**src/rtl/ex_mem_stage.sv**
```systemverilog
// EX->MEM pipeline register with stall/flush and the registered store-data forwarding
// select (ForwardE) for the memory stage's write-data mux.
module ex_mem_stage #(
  parameter int DW = 32,
  parameter int RW = 5
) (
  input  logic          clock,
  input  logic          resetn,
  input  logic          stall,
  input  logic          flush,
  input  logic          ex_valid,
  input  logic [DW-1:0] ex_alu_result,
  input  logic [DW-1:0] ex_store_data,
  input  logic [RW-1:0] ex_rt,
  input  logic [RW-1:0] ex_rd,
  input  logic [1:0]    ex_m_signal,
  input  logic [1:0]    ex_wb_signal,
  output logic          valid,
  output logic [DW-1:0] alu_result,
  output logic [DW-1:0] write_data,
  output logic [1:0]    m_signal,
  output logic [1:0]    wb_signal,
  output logic [RW-1:0] rd,
  output logic [1:0]    ForwardE
);

  localparam logic [1:0] FWD_OWN  = 2'b00;
  localparam logic [1:0] FWD_WB   = 2'b01;
  localparam logic [1:0] FWD_RAMQ = 2'b10;

  logic          valid_r;
  logic [DW-1:0] alu_result_r;
  logic [DW-1:0] write_data_r;
  logic [1:0]    m_signal_r;
  logic [1:0]    wb_signal_r;
  logic [RW-1:0] rd_r;
  logic [1:0]    fwd_r;

  logic          hit_s;
  logic [1:0]    fwd_next_s;
  logic [1:0]    m_gated_s;
  logic [1:0]    wb_gated_s;

  // A store in EX reads the register the real MEM occupant is about to write (r0 excluded).
  function automatic logic store_hazard(
    input logic          occ_valid,
    input logic          occ_regwrite,
    input logic [RW-1:0] occ_rd,
    input logic [RW-1:0] src_rt,
    input logic          src_valid,
    input logic          src_wren
  );
    return occ_valid & occ_regwrite & (occ_rd != {RW{1'b0}}) & (occ_rd == src_rt)
           & src_valid & src_wren;
  endfunction

  // Forwarding select and bubble gating for the value captured on advance.
  always_comb begin
    hit_s      = store_hazard(valid_r, wb_signal_r[1], rd_r, ex_rt, ex_valid, ex_m_signal[0]);
    fwd_next_s = FWD_OWN;
    if (hit_s) begin
      if (m_signal_r[1]) begin
        fwd_next_s = FWD_RAMQ;
      end else begin
        fwd_next_s = FWD_WB;
      end
    end else begin
      fwd_next_s = FWD_OWN;
    end
    if (ex_valid) begin
      m_gated_s  = ex_m_signal;
      wb_gated_s = ex_wb_signal;
    end else begin
      m_gated_s  = 2'b00;
      wb_gated_s = 2'b00;
    end
  end

  // Stage registers: reset, then flush > stall > advance.
  always_ff @(posedge clock or negedge resetn) begin
    if (!resetn) begin
      valid_r      <= 1'b0;
      alu_result_r <= {DW{1'b0}};
      write_data_r <= {DW{1'b0}};
      m_signal_r   <= 2'b00;
      wb_signal_r  <= 2'b00;
      rd_r         <= {RW{1'b0}};
      fwd_r        <= FWD_OWN;
    end else if (flush) begin
      valid_r      <= 1'b0;
      alu_result_r <= {DW{1'b0}};
      write_data_r <= {DW{1'b0}};
      m_signal_r   <= 2'b00;
      wb_signal_r  <= 2'b00;
      rd_r         <= {RW{1'b0}};
      fwd_r        <= FWD_OWN;
    end else if (stall) begin
      valid_r      <= valid_r;
      alu_result_r <= alu_result_r;
      write_data_r <= write_data_r;
      m_signal_r   <= m_signal_r;
      wb_signal_r  <= wb_signal_r;
      rd_r         <= rd_r;
      fwd_r        <= fwd_r;
    end else begin
      valid_r      <= ex_valid;
      alu_result_r <= ex_alu_result;
      write_data_r <= ex_store_data;
      m_signal_r   <= m_gated_s;
      wb_signal_r  <= wb_gated_s;
      rd_r         <= ex_rd;
      fwd_r        <= fwd_next_s;
    end
  end

  assign valid      = valid_r;
  assign alu_result = alu_result_r;
  assign write_data = write_data_r;
  assign m_signal   = m_signal_r;
  assign wb_signal  = wb_signal_r;
  assign rd         = rd_r;
  assign ForwardE   = fwd_r;

endmodule
```
**config.mk**
```make
export PLATFORM = ihp-sg13g2
export DESIGN_NAME = ex_mem_stage
export DESIGN_NICKNAME = d
export VERILOG_FILES = /design/src/rtl/ex_mem_stage.sv
export SDC_FILE = /design/constraint.sdc
export NUM_CORES = 1
export LEC_CHECK = 0
export ABC_CLOCK_PERIOD_IN_PS = 1500
export BUFFER_PORTS_ARGS = -buffer_cell sg13g2_buf_4
export CORE_MARGIN = 24
export CORE_UTILIZATION = 30
export CTS_CLUSTER_DIAMETER = 100
export DETAILED_ROUTE_END_ITERATION = 8
export GPL_TIMING_DRIVEN = 0
export SETUP_SLACK_MARGIN = 0.1
export SLEW_MARGIN = 10
export SYNTH_ARGS = -nofsm -noshare
export SYNTH_HDL_FRONTEND = slang
export SYNTH_SLANG_ARGS = --single-unit
```
**constraint.sdc**
```tcl
create_clock -name clock -period 1.5 [get_ports clock]
set_clock_uncertainty 0.1 [all_clocks]
set_input_delay 0.075 -clock clock [delete_from_list [all_inputs] [get_ports clock]]
set_output_delay 0.075 -clock clock [all_outputs]
set_load 0.05 [all_outputs]
```
==> flow_summary.rst, run 1 <==
.. list-table::
   :header-rows: 1

   * - Metric
     - Value
   * - Status
     - finished, violations left
   * - Violated checks
     - max-fanout violations
   * - Critical path data required time
     - 1.57 ns
   * - Antenna viol nets, final
     - 0
   * - Die extent in y
     - 189 microns
   * - Worst reg2reg path startpoint
     - rd[3]
   * - Width of the die
     - 189 microns
   * - Biggest area consumer among synthesized cells
     - sg13g2_dfrbpq_1
   * - Antenna Diode Count
     - 0
   * - Via count of the first global-routing pass
     - 3761
   * - Number of clock sinks seen by CTS
     - 76
   * - Top-level I/O count
     - 159
   * - Worst slack on hold paths
     - 0.0273 ns
   * - Number of max-fanout violations in the final report
     - 1
   * - Number of nets in the finished design
     - 722
   * - Count of buffers inserted at the top-level ports
     - 158
   * - Mapped Nets
     - 423
   * - Summed instance area of the synthesized netlist
     - 5980 sq um
   * - Number of violations reported at the end of detailed-routing iteration 0
     - 121
   * - Kind of launch point of the worst setup path
     - primary input
   * - Max-capacitance violation count
     - 0
   * - Largest vdd supply drop
     - 5.78 mV
   * - Min Tclk post-route
     - 1.36 ns
   * - Clock-pin transition on the worst setup and hold timing paths
     - 0.03 ns
   * - Final core area utilization
     - 55.7%
   * - Routed wire length per instance
     - 29.4 microns
   * - Cell Area, Placed
     - 8540 sq um
   * - Avg Synthesized Cell Area
     - 17.6 sq um
   * - Crit-path max cell delay
     - 0.39 ns
   * - Slowest cell on crit path
     - sg13g2_dlygate4sd3_1
   * - Worst Reg-to-Reg Cells
     - 5
   * - Setup violation total in the final timing report
     - 0
   * - Buffers from clock root to sink, at most
     - 2
   * - Fraction of post-synthesis cell area in the top cell type by area
     - 62.3%
   * - Flop2flop setup slack
     - 0.17 ns
   * - Post-Route WL
     - 18.9 mm
   * - Wire length of the first global-routing pass
     - 28.3 mm
   * - Number of synthesized register bits
     - 76
   * - Cells along the critical path
     - dlygate4sd3_1 > buf_4 > nand2b_1 > nor4_2 > nand4_1 > o21ai_1 > dlygate4sd3_1
   * - WS Path Type
     - in2reg
   * - Hpwl dp
     - 14.3 mm
   * - Hold Crit Class
     - in2async
   * - Number of well taps
     - 0
   * - Fraction of final layout cells with drive strength greater than 1
     - 27.8%
   * - DRC Markers
     - 0
   * - Cell Rows
     - 36
   * - Number of antenna violations at the first check in global routing
     - 0
   * - Largest delay contributor family on the critical path
     - buffers and inverters
   * - Largest net degree at the start of global routing
     - 17
   * - Relative slew slack
     - 89.8%
   * - Sort of element at the end of the critical path
     - flip-flop
   * - Routed via count divided by cell count
     - 5.27
   * - Most used DFF post-synth
     - sg13g2_dfrbpq_1
   * - Fmax
     - 738 MHz
   * - TritonCTS clock tree
     - built
   * - Syn. warnings
     - 1
   * - Post-route fraction of the period consumed by the critical path
     - 90.4%
   * - Sum of overflow across all layers after global routing
     - 0
   * - Total power consumption of the routed design
     - 5960 uW
   * - Most common cell on crit path
     - sg13g2_dlygate4sd3_1
   * - Effective utilization at floorplan
     - 31.1%
   * - Sum Neg Setup Slack
     - 0 ns
   * - Crit path from
     - flush
   * - Clock root buffer
     - sg13g2_buf_8
   * - Top cells by instance count after synthesis
     - 76 x sg13g2_dfrbpq_1, 75 x sg13g2_nand2_1, 71 x sg13g2_a21oi_1, 71 x sg13g2_nand2b_1, 22 x sg13g2_buf_1
   * - Overall via count from detail_route
     - 3375
   * - Worst-path maximum fanout
     - 4
   * - Post-synthesis instance total
     - 340
   * - Netlist cell types
     - 18
   * - Global router's overall resource usage
     - 7.14%
   * - Reg-to-Reg End
     - ForwardE[0]
   * - Part of the Yosys area used for sequential elements
     - 62.3%
   * - Synth area leaders
     - sg13g2_dfrbpq_1 62%, sg13g2_a21oi_1 11%, sg13g2_nand2b_1 11%
   * - Initial DRT Pass Iterations
     - 4
   * - Setup repair after global routing missed its margin
     - false
   * - Clock latency reported for the late side of the worst-skew pair
     - 0.29 ns
   * - Buffer count from post-CTS setup fixing
     - 0
   * - PD cells
     - 557 nW/um^2
   * - Cell with the most instances after synthesis
     - sg13g2_dfrbpq_1
   * - Critical path buffers and inverters
     - 3
   * - Fill cell count
     - 1011
   * - Final hold violation count
     - 0
   * - Die footprint
     - 35800 sq um
   * - Routability cong.
     - 0.581
   * - Post-route cell area
     - 10700 sq um
   * - Layout Area Growth over Synthesis
     - 79.0%
   * - Inserted Clock Buffers
     - 17
   * - Total number of H-tree levels
     - 4
   * - Arrival time of the worst setup path
     - 1.43 ns
   * - Number of max-slew violations in the final report
     - 0
   * - Total core area
     - 19200 sq um
   * - Leakage
     - 0.644 uW
   * - Actual transition at the worst max-transition pin
     - 0.256 ns
## per-layer routing
layer | track usage [%] | wire length, microns
Metal2 | 18.2 | 10600
Metal5 | 0 | 0
Metal3 | 11.0 | 8110
Metal4 | 0.210 | 203
## worst register-to-register path: stages, from the launching register on
cell                  delay, ns
sg13g2_dfrbpq_1            0.21
sg13g2_xor2_1              0.12
sg13g2_nor4_2              0.13
sg13g2_nand4_1             0.14
sg13g2_o21ai_1             0.12
sg13g2_dlygate4sd3_1       0.39
## stage by stage
stage	setup slack, ns	instances
2_1_floorplan	0.446	340
3_3_place_gp	0.521	498
3_5_place_dp	0.231	535
4_1_cts	0.136	641
5_1_grt	0.102	641
6_report	0.144	641
## cell families (layout without fill, tap and decap cells)
group                     count (synthesis)  after routing  synth area share, %
xor gates and xnor gates                  4              4                0.971
and+or+nand+nor                         158            158                 21.9
buffers and inverters                    25            326                 3.07
DFF                                      76             76                 62.3
AOI/OAI and AO/OA                        77             77                 11.7
## flip-flops by register name, summed over array words and instances, names as in the netlist
signal / cells
alu_result: 32
write_data: 32
rd: 5
ForwardE: 2
m_signal: 2
wb_signal: 2
valid: 1
## worst max path at each step
stage               slack [ns]  cells past startpoint       endpoint
finish                    0.14                      7    ForwardE[0]
global route              0.10                      5    ForwardE[0]
CTS                       0.14                      7    ForwardE[1]
detailed placement        0.23                      7  write_data[2]
global placement          0.52                      5          rd[3]
floorplan                 0.45                      4    ForwardE[0]
## cell type report
| cell class | instances | area [sq um] | share of cell area, % |
|---|---|---|---|
| clock buffer | 17 | 749 | 7.01 |
| sequential | 76 | 3720 | 34.8 |
| multi-input combinational | 239 | 2070 | 19.4 |
| buffer | 24 | 178 | 1.66 |
| timing repair buffer | 280 | 3950 | 36.9 |
| inverter | 1 | 5.44 | 0.0509 |
| clock inverter | 4 | 21.8 | 0.204 |
## report_power, final
part / switching [uW] / internal, uW / total (uW)
clock: 680 / 1600 / 2280
sequential: 39.5 / 2860 / 2900
combinational: 379 / 400 / 778
## what timing repair did
action	CTS	global route
endpoints found under the hold margin	76	0
hold buffers	85	0
setup endpoints to repair	0	2
gates resized for setup	0	1
## cell usage in the layout, fill, tap and decap left out, drive strengths merged
cell type and n:
buf 236, dlygate4sd3 84, dfrbpq 76, nand2 75, nand2b 71, a21oi 71, inv 5, o21ai 4
nor2 4, nor2b 3, xor2 3, a22oi 2, nor4 2, nand3b 1, or2 1, xnor2 1
nand4 1, dlygate4sd2 1
No activity file was read; power rests on OpenSTA's default activity.
==> run 2, diff against run 1 <==
Settings changed: CTS_BUF_LIST set to sg13g2_buf_4 sg13g2_buf_8.
==> run 2 against run 1 <==
The run still ends with max-fanout violations unresolved. First-iteration DRC count increased by 19%. Cell count decreased by 1.1%. Worst hold slack improved by 0.010 ns. Critical endpoint is now write_data[1]. Highest routed layer unchanged.
==> flow_summary.rst, run 2 (synthesis results as in run 1) <==
.. list-table::
   :header-rows: 1

   * - Metric
     - Value
   * - Die extent in y
     - 189 microns (unchanged)
   * - Actual transition at the worst max-transition pin
     - 0.255 ns (-0.00188 ns)
   * - Antenna Diode Count
     - 0 (unchanged)
   * - Overall via count from detail_route
     - 3322 (-1.6%)
   * - Relative slew slack
     - 89.8% (about the same)
   * - Critical path data required time
     - 1.49 ns (-0.08 ns)
   * - Number of max-fanout violations in the final report
     - 1 (unchanged)
   * - Most used cells in the layout excluding fill and tap cells
     - 158 x sg13g2_buf_4, 78 x sg13g2_dlygate4sd3_1, 76 x sg13g2_dfrbpq_1
   * - Slack of the critical path
     - 0.243 ns (+0.0986 ns)
   * - Count of buffers inserted at the top-level ports
     - 158 (unchanged)
   * - Worst slack on hold paths
     - 0.0374 ns (+0.0102 ns)
   * - Routability cong.
     - 0.581 (unchanged)
   * - Sum Neg Setup Slack
     - 0 ns (unchanged)
   * - Cell Rows
     - 36 (unchanged)
   * - Largest vdd supply drop
     - 8.21 mV (+42%)
   * - Fill cell count
     - 1049 (+3.8%)
   * - Die footprint
     - 35800 sq um (unchanged)
   * - Number of violations reported at the end of detailed-routing iteration 0
     - 144 (+19%)
   * - Effective utilization at floorplan
     - 31.1% (unchanged)
   * - Number of buffers inserted for hold repair after clock tree synthesis
     - 78 (-8.2%)
   * - WS Path Type
     - in2reg
   * - Global router's overall resource usage
     - 6.99% (-0.15 points)
   * - Clock-pin transition on the worst setup and hold timing paths
     - 0.03 ns (about the same)
   * - Routed via count divided by cell count
     - 5.24 (-0.48%)
   * - Top-level I/O count
     - 159 (unchanged)
   * - Worst-case setup slack after placement
     - 0.231 ns (unchanged)
   * - Buffer count from post-CTS setup fixing
     - 0 (unchanged)
   * - Max-capacitance violation count
     - 0 (unchanged)
   * - Buffers from clock root to sink, at most
     - 2 (unchanged)
   * - Total number of H-tree levels
     - 4 (unchanged)
   * - Via count of the first global-routing pass
     - 3719 (-1.1%)
   * - Sum of overflow across all layers after global routing
     - 0 (unchanged)
   * - Leading cell type in the layout, fill and taps excluded
     - sg13g2_buf_4
   * - Clock latency reported for the late side of the worst-skew pair
     - 0.22 ns (-0.07 ns)
   * - Number of clock sinks seen by CTS
     - 76 (unchanged)
   * - Inserted Clock Buffers
     - 17 (unchanged)
   * - Post-Route WL
     - 18.5 mm (-1.8%)
   * - Kind of launch point of the worst setup path
     - primary input
   * - Hpwl dp
     - 14.3 mm (unchanged)
   * - Antenna viol nets, final
     - 0 (unchanged)
   * - Violated checks
     - max-fanout violations
   * - Clock root buffer
     - sg13g2_buf_8
   * - Routed wire length per instance
     - 29.2 microns (-0.67%)
   * - Layout Area Growth over Synthesis
     - 71.3%
   * - Wire length of the first global-routing pass
     - 27.8 mm (-1.8%)
   * - Initial DRT Pass Iterations
     - 4 (unchanged)
   * - PD cells
     - 493 nW/um^2 (-12%)
   * - Setup violation total in the final timing report
     - 0 (unchanged)
   * - Width of the die
     - 189 microns (unchanged)
   * - Post-route fraction of the period consumed by the critical path
     - 83.8% (-6.6 points)
   * - Number of instances resized during post-cts repair
     - 0 (unchanged)
   * - Total core area
     - 19200 sq um (unchanged)
   * - Arrival time of the worst setup path
     - 1.25 ns (-0.18 ns)
   * - DRC Markers
     - 0 (unchanged)
   * - Sort of element at the end of the critical path
     - flip-flop
   * - Hold Crit Class
     - in2reg
   * - Status
     - finished, violations left
   * - Leakage
     - 0.659 uW (+2.3%)
   * - Number of nets in the finished design
     - 715 (-0.97%)
   * - Number of max-slew violations in the final report
     - 0 (unchanged)
   * - Final hold violation count
     - 0 (unchanged)
   * - Worst-path maximum fanout
     - 8 (+4)
   * - Largest net degree at the start of global routing
     - 17 (unchanged)
   * - Setup repair after global routing missed its margin
     - false
   * - TritonCTS clock tree
     - built
   * - Min Tclk post-route
     - 1.26 ns (-0.0986 ns)
   * - Fraction of final layout cells with drive strength greater than 1
     - 28.1% (+0.31 points)
   * - Number of well taps
     - 0 (unchanged)
   * - Fmax
     - 795 MHz (+7.8%)
   * - Number of antenna violations at the first check in global routing
     - 0 (unchanged)
## run 2: changes by cell type in the layout (fill, tap and decap cells not counted), sizes merged
cell | previous run | this run
dlygate4sd2 | 1 | 0
dlygate4sd3 | 84 | 78
## run 2: final cells by class
class	count	area [sq um]	share of cell area [%]
multi-input combinational	239	2070	20.2
inverter	1	5.44	0.0532
sequential	76	3720	36.4
clock inverter	4	21.8	0.213
clock buffer	17	401	3.92
timing repair buffer	273	3840	37.5
buffer	24	178	1.74
## run 2: routing by layer
| layer | GRT usage, % | routed length (microns) | vias up | part of all wire [%] |
|---|---|---|---|---|
| Metal1 | - | - | 1760 | - |
| Metal2 | 17.4 | 10300 | 1548 | 55 |
| Metal3 | 11.1 | 8110 | 14 | 44 |
| Metal4 | 0.198 | 139 | 0 | 0.75 |
| Metal5 | 0 | 0 | - | 0 |
## run 2: through the flow
stage	utilization, %	std cells	total power (uW)	instance area (sq um)
global route	53.3	634	5210	10200
finish	53.3	634	5040	10200
floorplan	-	340	3210	5980
global placement	43.1	498	3530	8270
detailed placement	44.5	535	3560	8540
CTS	53.3	634	5080	10200
## run 2: worst paths after layout
kind                              from            end  slack [ns]  cells past startpoint
max in group asynchronous       resetn  alu_result[1]        0.57                      4
hold / removal                ex_rt[4]    ForwardE[0]        0.04                      5
min in group asynchronous       resetn  write_data[0]        0.10                      2
hold reg to reg            ForwardE[0]    ForwardE[0]        0.19                      2
setup reg to reg                 rd[3]    ForwardE[1]        0.51                      4
setup / recovery                 flush  write_data[1]        0.24                      7
## run 2: power breakdown
| part | total (uW) | internal (uW) | switching [uW] |
|---|---|---|---|
| registers | 2900 | 2860 | 39.4 |
| logic | 768 | 392 | 376 |
| clock network | 1380 | 832 | 545 |
## run 2: worst max-delay path, stage by stage
cell and delay (ns):
sg13g2_dlygate4sd3_1 0.35, sg13g2_buf_4 0.09, sg13g2_buf_1 0.09, sg13g2_buf_1 0.21
sg13g2_buf_1 0.16, sg13g2_buf_1 0.20, sg13g2_a21oi_1 0.06
